===== src/rtl/reaction_pkg.sv =====
// Shared state encoding, ms-value sizing and LFSR constants for the reaction-time trial logic.
// Pure definitions: no latency, no flow control.
package reaction_pkg;

    localparam int          MS_W      = 14;
    localparam int          MAX_MS    = 9999;
    localparam logic [15:0] LFSR_SEED = 16'hACE1;
    localparam logic [15:0] LFSR_MASK = 16'hB400;

    typedef enum logic [2:0] {
        ST_IDLE  = 3'd0,
        ST_ARMED = 3'd1,
        ST_GO    = 3'd2,
        ST_DONE  = 3'd3,
        ST_FALSE = 3'd4
    } state_t;

    // Right-shifting Galois step; a non-zero seed never reaches all-zero.
    function automatic logic [15:0] lfsr_next(input logic [15:0] v);
        return {1'b0, v[15:1]} ^ (v[0] ? LFSR_MASK : 16'h0000);
    endfunction

endpackage


===== src/rtl/ms_tick_gen.sv =====
// Prescaler emitting a 1-cycle tick every TICK_DIV cycles; i_clr restarts the period.
// Tick is combinational from the count, first tick TICK_DIV cycles after a clear; no backpressure.
module ms_tick_gen #(
    parameter int TICK_DIV = 50000
) (
    input  logic i_clk,
    input  logic i_rst_n,
    input  logic i_clr,
    output logic o_tick
);

    localparam int CW = (TICK_DIV > 1) ? $clog2(TICK_DIV) : 1;

    logic [CW-1:0] r_cnt;
    logic          w_last;

    assign w_last = (r_cnt == CW'(TICK_DIV - 1));
    assign o_tick = w_last;

    always_ff @(posedge i_clk or negedge i_rst_n) begin
        if (!i_rst_n) begin
            r_cnt <= '0;
        end else if (i_clr || w_last) begin
            r_cnt <= '0;
        end else begin
            r_cnt <= r_cnt + CW'(1);
        end
    end

endmodule


===== src/rtl/reaction_controller.sv =====
// Reaction-time trial sequencer: random foreperiod, GO light, ms counting until react press.
// Button events land 3 cycles after the raw input rises; all outputs registered; no backpressure.
module reaction_controller #(
    parameter int TICK_DIV     = 50000,
    parameter int MIN_DELAY_MS = 1000,
    parameter int RAND_BITS    = 11,
    parameter int MAX_MS       = reaction_pkg::MAX_MS,
    parameter int MS_W         = reaction_pkg::MS_W
) (
    input  logic            clk50M,
    input  logic            reset_n,
    input  logic            start_btn,
    input  logic            react_btn,
    output logic            go_led,
    output logic            busy,
    output logic [MS_W-1:0] result_ms,
    output logic            result_valid,
    output logic            timeout,
    output logic            false_start,
    output logic [MS_W-1:0] best_ms,
    output logic [2:0]      state_dbg
);

    import reaction_pkg::*;

    if (MIN_DELAY_MS + (2 ** RAND_BITS) - 1 > (2 ** MS_W) - 1) begin : g_delay_range_chk
        $error("MIN_DELAY_MS + 2**RAND_BITS - 1 does not fit in MS_W bits");
    end

    state_t          r_state, w_next;
    logic [1:0]      r_start_sync, r_react_sync;
    logic            r_start_d, r_react_d, r_start_ev, r_react_ev;
    logic [15:0]     r_lfsr;
    logic [MS_W-1:0] r_delay, r_ms, r_result, r_best;
    logic            r_valid, r_timeout, r_false, r_go_led, r_busy;
    logic            w_tick, w_tick_clr, w_go_led_nxt, w_busy_nxt;

    // Raw buttons are asynchronous: 2-FF sync, then a registered rising-edge event.
    always_ff @(posedge clk50M or negedge reset_n) begin
        if (!reset_n) begin
            r_start_sync <= '0;
            r_react_sync <= '0;
            r_start_d    <= 1'b0;
            r_react_d    <= 1'b0;
            r_start_ev   <= 1'b0;
            r_react_ev   <= 1'b0;
            r_lfsr       <= LFSR_SEED;
        end else begin
            r_start_sync <= {r_start_sync[0], start_btn};
            r_react_sync <= {r_react_sync[0], react_btn};
            r_start_d    <= r_start_sync[1];
            r_react_d    <= r_react_sync[1];
            r_start_ev   <= r_start_sync[1] & ~r_start_d;
            r_react_ev   <= r_react_sync[1] & ~r_react_d;
            r_lfsr       <= lfsr_next(r_lfsr);
        end
    end

    assign w_tick_clr = (w_next != r_state) && ((w_next == ST_ARMED) || (w_next == ST_GO));

    ms_tick_gen #(
        .TICK_DIV (TICK_DIV)
    ) u_tick (
        .i_clk   (clk50M),
        .i_rst_n (reset_n),
        .i_clr   (w_tick_clr),
        .o_tick  (w_tick)
    );

    always_ff @(posedge clk50M or negedge reset_n) begin
        if (!reset_n) begin
            r_state  <= ST_IDLE;
            r_go_led <= 1'b0;
            r_busy   <= 1'b0;
        end else begin
            r_state  <= w_next;
            r_go_led <= w_go_led_nxt;
            r_busy   <= w_busy_nxt;
        end
    end

    // A react press always beats a same-cycle tick, in ARMED and in GO.
    always_comb begin
        w_next = r_state;
        case (r_state)
            ST_IDLE, ST_DONE, ST_FALSE: if (r_start_ev) w_next = ST_ARMED;
            ST_ARMED: begin
                if (r_react_ev)                             w_next = ST_FALSE;
                else if (w_tick && (r_delay == MS_W'(1)))   w_next = ST_GO;
            end
            ST_GO: begin
                if (r_react_ev)                                 w_next = ST_DONE;
                else if (w_tick && (r_ms == MS_W'(MAX_MS - 1))) w_next = ST_DONE;
            end
            default: w_next = ST_IDLE;
        endcase
    end

    always_comb begin
        w_go_led_nxt = (w_next == ST_GO);
        w_busy_nxt   = (w_next == ST_ARMED) || (w_next == ST_GO);
    end

    always_ff @(posedge clk50M or negedge reset_n) begin
        if (!reset_n) begin
            r_delay   <= '0;
            r_ms      <= '0;
            r_result  <= '0;
            r_valid   <= 1'b0;
            r_timeout <= 1'b0;
            r_false   <= 1'b0;
            r_best    <= MS_W'(MAX_MS);
        end else begin
            case (r_state)
                ST_IDLE, ST_DONE, ST_FALSE: begin
                    if (r_start_ev) begin
                        r_delay   <= MS_W'(MIN_DELAY_MS) + MS_W'(r_lfsr[RAND_BITS-1:0]);
                        r_valid   <= 1'b0;
                        r_timeout <= 1'b0;
                        r_false   <= 1'b0;
                    end
                end
                ST_ARMED: begin
                    if (r_react_ev) begin
                        r_false <= 1'b1;
                    end else if (w_tick) begin
                        r_delay <= r_delay - MS_W'(1);
                        if (r_delay == MS_W'(1)) r_ms <= '0;
                    end
                end
                ST_GO: begin
                    if (r_react_ev) begin
                        r_result <= r_ms;
                        r_valid  <= 1'b1;
                        if (r_ms < r_best) r_best <= r_ms;
                    end else if (w_tick) begin
                        if (r_ms == MS_W'(MAX_MS - 1)) begin
                            r_ms      <= MS_W'(MAX_MS);
                            r_result  <= MS_W'(MAX_MS);
                            r_valid   <= 1'b1;
                            r_timeout <= 1'b1;
                        end else if (r_ms != MS_W'(MAX_MS)) begin
                            r_ms <= r_ms + MS_W'(1);
                        end
                    end
                end
                default: ;
            endcase
        end
    end

    assign go_led       = r_go_led;
    assign busy         = r_busy;
    assign result_ms    = r_result;
    assign result_valid = r_valid;
    assign timeout      = r_timeout;
    assign false_start  = r_false;
    assign best_ms      = r_best;
    assign state_dbg    = r_state;

endmodule


===== config.mk =====
export PLATFORM = ihp-sg13g2
export DESIGN_NAME = reaction_controller
export DESIGN_NICKNAME = d
export VERILOG_FILES = /design/src/rtl/reaction_pkg.sv /design/src/rtl/ms_tick_gen.sv /design/src/rtl/reaction_controller.sv
export SDC_FILE = /design/constraint.sdc
export NUM_CORES = 1
export LEC_CHECK = 0
export BUFFER_PORTS_ARGS = -buffer_cell sg13g2_buf_4
export CAP_MARGIN = 30
export CORE_ASPECT_RATIO = 1.1
export CORE_MARGIN = 20
export CORE_UTILIZATION = 50
export CTS_CLUSTER_SIZE = 4
export DETAILED_ROUTE_END_ITERATION = 12
export PLACE_DENSITY_LB_ADDON = 0.1
export SETUP_SLACK_MARGIN = 0.4
export SYNTH_ARGS = -nofsm -noshare
export SYNTH_HDL_FRONTEND = slang
export SYNTH_SLANG_ARGS = --single-unit

===== constraint.sdc =====
create_clock -name clk50M -period 1.44 [get_ports clk50M]
set_input_delay 0.288 -clock clk50M [delete_from_list [all_inputs] [get_ports clk50M]]
set_output_delay 0.288 -clock clk50M [all_outputs]
set_load 0.05 [all_outputs]

==> results of run 1 <==
[logic make-up after synthesis]
group                  count (synthesis)  share of synthesized area
buffers and inverters                 85                     0.0733
flip-flops                           104                      0.553
AO/OA/AOI/OAI                        105                      0.115
multiplexers                          18                     0.0354
AND/OR/NAND/NOR                      193                      0.189
XOR/XNOR                              22                     0.0347
[state kept, by name (all words and copies together), names as in the netlist, 2 cells and up]
signal and cells:
r_lfsr 16, u_tick.r_cnt 16, best_ms 14, r_delay 14
r_ms 14, result_ms 14, state_dbg 3, r_react_sync 2
r_start_sync 2
[final cells by class]
cell class                      instances  area [um2]  share of cell area
Clock buffer                           17         392              0.0341
Clock inverter                          8        43.5             0.00379
Inverter                               54         314              0.0273
Multi-Input combinational cell        338        3630               0.317
Sequential cell                       104        5130               0.447
Timing Repair Buffer                  171        1970               0.171
[power by group through the flow]
stage	logic [mW]	clock network [mW]	registers, mW
4_1_cts	0.844	1.59	4.39
6_report	0.932	1.55	4.40
5_1_grt	1.02	1.70	4.42
2_1_floorplan	0.481	0	4.44
3_3_place_gp	0.757	0	4.42
3_5_place_dp	0.770	0	4.43
[timing repair]
| action | in CTS | in global routing |
|---|---|---|
| hold buffers | 0 | 2 |
| setup buffers | 41 | 13 |
| pin swaps | 43 | 27 |
| hold endpoints to repair | 0 | 2 |
| gates resized for setup | 50 | 61 |
| cloned | 0 | 0 |
| setup endpoints to repair | 79 | 94 |
[cell usage in the layout (no fill, tap or decap), types with 7 or more instances in the layout]
cell type  count
xor2_1        10
a21oi_1       18
a21o_1        11
mux2_1        18
nand4_1       14
buf_4         29
xnor2_1       12
dfrbpq_2      20
nor2_1        44
buf_2         26
nor2b_1        7
nand3_1       16
nand2b_1      12
nor2_2        18
buf_8         37
buf_1         91
and2_1        15
nor3_2        11
dfrbpq_1      84
o21ai_1       44
inv_1         59
nand2_1       22
a22oi_1       25
[worst paths after layout]
| path | from | endpoint | slack (ns) |
|---|---|---|---|
| worst min register to register | r_react_sync[0] | r_react_sync[1] | 0.20 |
| worst min-delay path | reset_n | u_tick.r_cnt[4] | 0.17 |
| min in group clk50M | r_react_sync[0] | r_react_sync[1] | 0.20 |
| worst max-delay path | u_tick.r_cnt[15] | r_ms[11] | 0.02 |
| max in group asynchronous | reset_n | best_ms[8] | 0.83 |
| worst max register to register | u_tick.r_cnt[15] | r_ms[11] | 0.02 |
[worst max-delay path, cell delays in order, from the launching register on]
cell      delay (ns)
dfrbpq_1        0.20
and2_1          0.11
nand4_1         0.13
buf_2           0.13
or4_1           0.23
a21oi_2         0.13
buf_2           0.11
nand3_1         0.09
mux2_1          0.16
[synth_stat cells (4+ instances only)]
| cell type | instances | share of area |
|---|---|---|
| dfrbpq_1 | 104 | 0.55 |
| nor2_1 | 62 | 0.049 |
| inv_1 | 53 | 0.031 |
| o21ai_1 | 44 | 0.043 |
| a22oi_1 | 25 | 0.029 |
| nand2_1 | 23 | 0.018 |
| a21oi_1 | 21 | 0.021 |
| mux2_1 | 18 | 0.035 |
| and2_1 | 16 | 0.016 |
| nand3_1 | 16 | 0.016 |
| buf_1 | 14 | 0.011 |
| nand4_1 | 14 | 0.017 |
| nor3_1 | 14 | 0.014 |
| nand2b_1 | 12 | 0.012 |
| xnor2_1 | 12 | 0.019 |
| a21o_1 | 11 | 0.015 |
| xor2_1 | 10 | 0.016 |
| nor2b_1 | 9 | 0.0089 |
| buf_2 | 7 | 0.0069 |
| buf_4 | 6 | 0.0095 |
| nor4_1 | 6 | 0.0071 |
| and3_1 | 4 | 0.0055 |
| and4_1 | 4 | 0.0063 |
| or3_1 | 4 | 0.0055 |
[metal layers]
| layer | share of wire | track usage |
|---|---|---|
| Metal2 | 0.56 | 0.198 |
| Metal5 | 0 | 0 |
| Metal3 | 0.41 | 0.110 |
| Metal4 | 0.027 | 0 |
[stage by stage]
stage	cells	utilization	setup TNS (ns)
after global routing	692	0.653	-0.351
after floorplan	527	-	-0.801
after CTS	677	0.625	0
final	692	0.653	0
after detailed placement	611	0.572	-0.00711
after global placement	611	0.572	-0.00123
==> metrics.txt, run 1 <==
Tapcells 0; DRC Markers 0; Setup Crit Path Kind reg -> reg; worst skew pair latency 0.34 ns; clock tree buffer depth 2; max-fanout violation count 1; Worst-Margin Slew 0.263 ns; CP Data Arrival Time between 1.5 and 2 ns; Global Route Usage Sum 0.0746; Logic pwr share 0.135; final critical-path required period 1.42 ns; Tot Pwr roughly 6.9 mW; first-pass GRT wire length roughly 27000 um; Die Span X 169 um; Metal4 WL post-DR 461 um; Net Count, Synth between 500 and 600; post-route ant nets 0; Gate Count Post-Synth ~530; CTS tree built; area delta synth->final 24.6%; Setup crit end kind flip-flop; Max VDD drop ~0.014 V; max_cap viols 0; number of global-route vias before repair a little over 4000; Via-to-Cell Ratio around 6; crit-path max FO 5; status complete, but fails checks; full die area 30900 um2; Congestion Overflow GR 0; DRT Wirelength 17100 um; power share of the clock group 0.226; Worst Setup Slack, final 0.0196 ns; worst slack, placed -0.00406 ns; Setup crit start kind flip-flop; Pleak roughly 460 nW; CORE AREA 17600 um2; DP HPWL ~12000 um; Wirelength per Cell about 25 um; Post-Synthesis Cell Area 9220 um2; final setup violating endpoints 0; sequential share of power 0.639; CP Data Required Time 1.66 ns; htree depth 4; Placed Instance Area 10000 um2; most common flop cell mapped by yosys dfrbpq_1; Psw 1.38 mW; Starting Density 0.524; largest net degree at the start of global routing 17; hold_ws around 0.17 ns; Slew Viols, Final 0; Final Skew 0.00651 ns; P per Cell Area around 600 nW/um2; Metal3 WL 7010 um; failing checks max-fanout violations; r2r worst-path depth 8; Hold Crit Class in -> async; Sw Share 0.201; Synth Register Bits 104; routed length on Metal2 9650 um; crit share post-route 0.986; Ant. Diodes 0; synth warn 1; Iter 0 DRT Violations roughly 230; gpl congestion 0.479; clock sink count 104; synth unique cells 34; First-pass DRT Iterations 5; Pint 5.50 mW; port bufs 39; RSZ-0062 raised after global routing true; Die Height 182 um; post-route cell area around 11000 um2; fmax 0.704 GHz; share of cells above drive strength 1 0.238; via count 4239; Final nets 690; Fillers 852; Ports 40; row count 36; Root Driver buf_4; synthesized area per cell 17.5 um2; initial antenna violation count 0; Seq/Total Area, Yosys 0.553; final hold viol count 0; Rel. slew slack 0.895; Clock Pin Slew Worst Setup and Hold Paths 0.04 ns; cts bufs inserted 17
Power figures use the tool's default switching activity.
==> run 2: changes to the inputs <==
--- a/config.mk
+++ b/config.mk
@@ -13,7 +13,8 @@
 export CTS_CLUSTER_SIZE = 4
 export DETAILED_ROUTE_END_ITERATION = 12
 export PLACE_DENSITY_LB_ADDON = 0.1
-export SETUP_SLACK_MARGIN = 0.4
+export SETUP_SLACK_MARGIN = 0.3
 export SYNTH_ARGS = -nofsm -noshare
 export SYNTH_HDL_FRONTEND = slang
+export SYNTH_HIERARCHICAL = 1
 export SYNTH_SLANG_ARGS = --single-unit
==> run 2 against run 1 <==
Utilization is 0.51 points higher. Critical path type unchanged. Cell count up 9.5%. Synthesized cell count grew 12%. The run ends with max-fanout violations, negative setup slack unresolved. Largest power group unchanged. Hold slack lost 0.10 ns.
==> metrics.txt, run 2 <==
status complete, but fails checks (unchanged); failing checks max-fanout violations, negative setup slack (was max-fanout violations); CP Cell Sequence nand4_1 -> or4_1 -> nor2_2 -> nor2b_2 -> and4_1 -> and3_1 -> o21ai_1 -> buf_1 -> nor3_2 -> mux2_1 (was and2_1 -> nand4_1 -> buf_2 -> or4_1 -> a21oi_2 -> buf_2 -> nand3_1 -> mux2_1); first-pass GRT wire length 28800 um (was 26500 um); synth unique cells 34 (unchanged); Pleak 487 nW (was 461 nW); Hold Crit Class in -> reg (was in -> async); top cells by count, synth 104 x dfrbpq_1, 61 x nor2_1, 57 x inv_1 (was 104 x dfrbpq_1, 62 x nor2_1, 53 x inv_1); share of cells above drive strength 1 0.224 (was 0.238); final hold viol count 0 (unchanged); Root Driver buf_8 (was buf_4); Sw Share 0.195 (was 0.201); Clock Pin Slew Worst Setup and Hold Paths 0.03 ns (was 0.04 ns); final critical-path required period 1.62 ns (was 1.42 ns); worst skew pair latency 0.31 ns (was 0.34 ns); Ant. Diodes 0 (unchanged); Tapcells 0 (unchanged); number of global-route vias before repair 4496 (was 4118); crit-path max FO 4 (was 5); Synth Register Bits 104 (unchanged); Via-to-Cell Ratio 6.15 (was 6.13); cts bufs inserted 17 (unchanged); full die area 32100 um2 (was 30900 um2); fmax 0.618 GHz (was 0.704 GHz); Rel. slew slack 0.872 (was 0.895); CTS tree built (unchanged); slowest CP cell or4_1 (unchanged); Post-Synthesis Cell Area 9690 um2 (was 9220 um2); max_cap viols 0 (unchanged); port bufs 39 (unchanged); CP Data Required Time 1.62 ns (was 1.66 ns); Die Span X 173 um (was 169 um); P per Cell Area 642 nW/um2 (was 600 nW/um2); Final nets 749 (was 690); Global Route Usage Sum 0.0778 (was 0.0746); Gate Count Post-Synth 592 (was 527); CORE AREA 18500 um2 (was 17600 um2); clock sink count 104 (unchanged); Seq/Total Area, Yosys 0.526 (was 0.553); row count 37 (was 36); max-fanout violation count 1 (unchanged); initial antenna violation count 0 (unchanged); final setup violating endpoints 33 (was 0); share of the synthesized area in the top cell type 0.526 (was 0.553); Worst Setup Slack, final -0.179 ns (was 0.0196 ns); Setup crit end kind flip-flop (unchanged); sequential share of power 0.561 (was 0.639); gpl congestion 0.471 (was 0.479); most common flop cell mapped by yosys dfrbpq_1 (unchanged); worst slack, placed -0.141 ns (was -0.00406 ns); Psw 1.53 mW (was 1.38 mW); Die Height 186 um (was 182 um); setup TNS -2.62 ns (was 0 ns); Wirelength per Cell 24.1 um (was 24.7 um); First-pass DRT Iterations 4 (was 5); most common cell after layout, fill and taps aside buf_1 (unchanged); synth warn 4 (was 1); Slew Viols, Final 0 (unchanged); clock tree buffer depth 2 (unchanged); DP HPWL 13600 um (was 12100 um); DRC Markers 0 (unchanged); Pint 6.31 mW (was 5.50 mW); area delta synth->final 25.9% (was 24.6%); post-route ant nets 0 (unchanged); htree depth 4 (unchanged); Max VDD drop 0.0148 V (was 0.0138 V); Worst-Margin Slew 0.320 ns (was 0.263 ns); Starting Density 0.523 (was 0.524); Net Count, Synth 596 (was 531); most frequent cells in the layout 98 x buf_1, 92 x dfrbpq_1, 63 x inv_1, 51 x nor2_1, 49 x buf_4 (was 91 x buf_1, 84 x dfrbpq_1, 59 x inv_1, 44 x nor2_1, 44 x o21ai_1); most frequent cell after synthesis dfrbpq_1 (unchanged); Setup Crit Path Kind reg -> reg (unchanged); Logic pwr share 0.106 (was 0.135); via count 4658 (was 4239); largest cells by area after synthesis dfrbpq_1 53%, nor2_1 4.6%, o21ai_1 3.6%, inv_1 3.2%, nand2_1 3.1% (was dfrbpq_1 55%, nor2_1 4.9%, o21ai_1 4.3%, mux2_1 3.5%, inv_1 3.1%); Ports 40 (unchanged); Setup crit start kind flip-flop (unchanged); top flop regs r_lfsr (16), u_tick/r_cnt (16) (was r_lfsr (16), u_tick.r_cnt (16)); Final Skew 0.0101 ns (was 0.00651 ns); CP peak stage delay 0.21 ns (was 0.23 ns); Iter 0 DRT Violations 346 (was 225); RSZ-0062 raised after global routing true (unchanged); crit share post-route 1.12 (was 0.986); DRT Wirelength 18300 um (was 17100 um); power share of the clock group 0.334 (was 0.226); Congestion Overflow GR 0 (unchanged); CP Data Arrival Time 1.80 ns (was 1.64 ns); Fillers 885 (was 852); synthesized area per cell 16.4 um2 (was 17.5 um2); leading area contributor after synthesis dfrbpq_1 (unchanged); largest net degree at the start of global routing 17 (unchanged)
[run 2: cell count changes in the layout (fill, tap and decap cells not counted), moves of 9 or more]
cell | previous run | this run
mux2_1 | 18 | 6
buf_16 | 3 | 16
nand2_2 | 2 | 12
nand3_1 | 16 | 30
buf_4 | 29 | 49
buf_8 | 37 | 12
nand2_1 | 22 | 31
[run 2: worst max-delay path, delay by kind of cell, from the launching register on]
family          cells  cell delay, ns
buf+inv             1            0.11
flops               1            0.19
compound gates      1            0.12
simple gates        7            0.92
mux                 1            0.17
[run 2: cells by family (layout without fill, tap and decap cells)]
family,count (synthesis),count (layout),share of synthesized area
AO/OA/AOI/OAI,101,101,0.108
multiplexers,6,6,0.0112
AND/OR/NAND/NOR,254,254,0.242
XOR/XNOR,28,28,0.0419
flip-flops,104,104,0.526
buffers and inverters,99,265,0.0710
[run 2: final timing paths]
check | start | to | slack [ns] | cells past startpoint
max in group asynchronous | reset_n | result_ms[8] | 0.79 | 3
setup reg to reg | u_tick/r_cnt[3] | r_ms[10] | -0.18 | 10
hold / removal | start_btn | r_start_sync[0] | 0.07 | 1
min in group asynchronous | reset_n | r_lfsr[7] | 0.30 | 2
setup / recovery | u_tick/r_cnt[3] | r_ms[10] | -0.18 | 10
hold reg to reg | r_react_sync[0] | r_react_sync[1] | 0.19 | 0
[run 2: what timing repair did]
item / CTS / global route
setup endpoints to repair: 78 / 79
cloned: 0 / 0
hold buffers: 0 / 0
pin swaps: 29 / 10
gates resized for setup: 40 / 11
hold endpoints to repair: 0 / 0
setup buffers: 17 / 10
[run 2: final cells by class]
type	instances	area, um2	area share
inverter	57	314	0.0257
timing repair buffer	176	1860	0.152
multi-input combinational	389	4070	0.334
sequential	104	5120	0.419
clock inverter	8	43.5	0.00357
clock buffer	24	800	0.0656
[run 2: metrics by stage]
step	instance area, um2	hold WS (ns)	utilization	power [mW]	cells
6_report	12200	0.0691	0.659	7.84	758
4_1_cts	12100	0.0576	0.652	7.85	748
5_1_grt	12200	0.0550	0.659	8.09	758
3_5_place_dp	10900	0.184	0.589	5.22	699
3_3_place_gp	10900	0.186	0.589	5.19	699
2_1_floorplan	9990	0.184	-	4.94	592
[run 2: power by group through the flow]
| stage | logic (mW) | registers, mW | clock network (mW) |
|---|---|---|---|
| finish | 0.829 | 4.39 | 2.62 |
| detailed placement | 0.794 | 4.42 | 0 |
| global route | 0.914 | 4.41 | 2.76 |
| global placement | 0.777 | 4.42 | 0 |
| CTS | 0.807 | 4.39 | 2.64 |
| floorplan | 0.482 | 4.45 | 0 |
[run 2: routing by layer]
| metal | global-route usage | vias to the layer above | wire length (um) |
|---|---|---|---|
| Metal3 | 0.108 | 153 | 6860 |
| Metal1 | - | 2403 | - |
| Metal4 | 0 | 2 | 830 |
| Metal2 | 0.214 | 2100 | 10600 |
| Metal5 | 0 | - | 35 |
==> run 3: changes to the inputs <==
--- a/config.mk
+++ b/config.mk
@@ -16,5 +16,4 @@
 export SETUP_SLACK_MARGIN = 0.3
 export SYNTH_ARGS = -nofsm -noshare
 export SYNTH_HDL_FRONTEND = slang
-export SYNTH_HIERARCHICAL = 1
 export SYNTH_SLANG_ARGS = --single-unit
==> run 3 against run 2 <==
The flow finishes with violations (max-fanout violations). Non-clock buffer count grew 11. Combinational power up 36%. Cell area shrank 4.3%. Utilization is 0.61 points higher. Hold slack gained 0.085 ns. Fmax increased by 21%. Register-to-register slack gained 0.28 ns. Die area fell by 3.8%. First-iteration DRC count fell by 45%. Total power is 9.8% lower. Largest power group unchanged.
==> metrics.txt, run 3 (synthesized netlist as in run 1, its figures left out) <==
Congestion Overflow GR 0 (unchanged); hold_ws 0.154 ns (was 0.0691 ns); fmax 0.747 GHz (was 0.618 GHz); Iter 0 DRT Violations 191 (was 346); final setup violating endpoints 0 (was 33); Slew Viols, Final 0 (unchanged); CORE AREA 17600 um2 (was 18500 um2); Fillers 841 (was 885); Die Height 182 um (was 186 um); port bufs 39 (unchanged); CTS tree built (unchanged); Via-to-Cell Ratio 6.05 (was 6.15); Setup Crit Path Kind reg -> reg (unchanged); gpl congestion 0.483 (was 0.471); via count 4284 (was 4658); Worst-Margin Slew 0.250 ns (was 0.320 ns); Critical Path End r_ms[13] (was r_ms[10]); full die area 30900 um2 (was 32100 um2); most frequent cells in the layout 90 x buf_1, 82 x dfrbpq_1, 61 x inv_1, 46 x buf_4, 44 x o21ai_1 (was 98 x buf_1, 92 x dfrbpq_1, 63 x inv_1, 51 x nor2_1, 49 x buf_4); max_cap viols 0 (unchanged); placed insts 616 (was 699); CP Data Required Time 1.67 ns (was 1.62 ns); Starting Density 0.524 (was 0.523); r2r endpoint r_ms[13] (was r_ms[10]); number of global-route vias before repair 4127 (was 4496); worst skew pair latency 0.34 ns (was 0.31 ns); cts bufs inserted 17 (unchanged); area delta synth->final 26.7% (was 25.9%); Final Skew 0.00680 ns (was 0.0101 ns); Wirelength per Cell 24.1 um (about the same); share of cells above drive strength 1 0.271 (was 0.224); footprint of the multi-input gates 3690 um2 (was 4070 um2); post-route ant nets 0 (unchanged); Pleak 451 nW (was 487 nW); crit share post-route 0.929 (was 1.12); Ports 40 (unchanged); setup slack, reg-to-reg 0.10 ns (was -0.18 ns); Final nets 706 (was 749); r2r worst-path depth 7 (was 10); clock sink count 104 (unchanged); Ant. Diodes 0 (unchanged); First-pass DRT Iterations 4 (unchanged); crit-path max FO 4 (unchanged); register area 5130 um2 (was 5120 um2); Post-Layout Cell Count 708 (was 758); P per Cell Area 606 nW/um2 (was 642 nW/um2); final hold viol count 0 (unchanged); most common cell after layout, fill and taps aside buf_1 (unchanged); clock tree buffer depth 2 (unchanged); first-pass GRT wire length 26100 um (was 28800 um); DRT Wirelength 17100 um (was 18300 um); htree depth 4 (unchanged); DP HPWL 12100 um (was 13600 um); top flop regs r_lfsr (16), u_tick.r_cnt (16) (was r_lfsr (16), u_tick/r_cnt (16)); Worst Setup SP r_delay[11] (was u_tick/r_cnt[3]); row count 36 (was 37); Setup crit start kind flip-flop (unchanged); max-fanout violation count 1 (unchanged); status complete, but fails checks (unchanged); Max VDD drop 0.0118 V (was 0.0148 V); final critical-path required period 1.34 ns (was 1.62 ns); DRC Markers 0 (unchanged); Root Driver buf_4 (was buf_8); Rel. slew slack 0.900 (was 0.872); RSZ-0062 raised after global routing true (unchanged); Die Span X 169 um (was 173 um); CP peak stage delay 0.28 ns (was 0.21 ns); Hold Crit Class in -> async (was in -> reg); Tapcells 0 (unchanged); slowest CP cell or4_1 (unchanged); failing checks max-fanout violations (was max-fanout violations, negative setup slack); CP Cell Sequence or3_1 -> nand2b_1 -> or4_1 -> buf_1 -> a21o_1 -> nor2_2 -> mux2_1 (was nand4_1 -> or4_1 -> nor2_2 -> nor2b_2 -> and4_1 -> and3_1 -> o21ai_1 -> buf_1 -> nor3_2 -> mux2_1); Crit Reg-Reg Startpoint r_delay[11] (was u_tick/r_cnt[3]); Tot Pwr 7.07 mW (was 7.84 mW); Setup crit end kind flip-flop (unchanged); CP Data Arrival Time 1.57 ns (was 1.80 ns); initial antenna violation count 0 (unchanged); Clock Pin Slew Worst Setup and Hold Paths 0.04 ns (was 0.03 ns); Global Route Usage Sum 0.0728 (was 0.0778); largest net degree at the start of global routing 17 (unchanged)
[run 3: area by class of cell]
cell class / instances / share of cell area
Sequential cell: 104 / 0.440
Multi-Input combinational cell: 338 / 0.316
Timing Repair Buffer: 187 / 0.181
Clock buffer: 17 / 0.0336
Inverter: 54 / 0.0263
Clock inverter: 8 / 0.00373
[run 3: repair_timing]
item,CTS,global route
hold buffers,0,2
setup buffers,42,23
cloned,0,0
pin swaps,53,47
endpoints found under the setup margin,77,77
gates resized for setup,73,61
endpoints found under the hold margin,0,2
[run 3: per-stage QoR]
stage / instance area (um2) / TNS (ns) / setup WS (ns) / utilization
after detailed placement: 10100 / 0 / 0.0149 / 0.574
after global routing: 11700 / -0.0275 / -0.00813 / 0.665
after CTS: 11200 / 0 / 0.128 / 0.635
after floorplan: 9280 / -0.801 / -0.0811 / -
final: 11700 / 0 / 0.102 / 0.665
after global placement: 10100 / 0 / 0.0544 / 0.573
[run 3: how the worst min path moves through the flow]
stage / end / start / slack (ns)
6_report: r_start_sync[0] / reset_n / 0.15
5_1_grt: r_start_sync[0] / reset_n / 0.12
4_1_cts: r_react_sync[0] / react_btn / 0.01
3_5_place_dp: r_start_sync[1] / r_start_sync[0] / 0.18
3_3_place_gp: r_start_sync[1] / r_start_sync[0] / 0.18
2_1_floorplan: r_react_sync[1] / r_react_sync[0] / 0.18
[run 3: worst max-delay path, delay by kind of cell (launching register included)]
kind            cells  cell delay [ns]
flops               1             0.18
compound gates      1             0.16
buf+inv             1             0.10
simple gates        4             0.64
mux                 1             0.16
[run 3: report_power, final]
group	switching, mW	internal, mW
combinational	0.587	0.544
clock	0.688	0.856
sequential	0.145	4.25
total	1.42	5.65
[run 3: metal layers]
layer / GRT usage / vias up / routed length [um]
Metal1: - / 2236 / -
Metal3: 0.110 / 104 / 6930
Metal2: 0.190 / 1942 / 9690
Metal5: 0 / - / 6
Metal4: 0 / 2 / 432
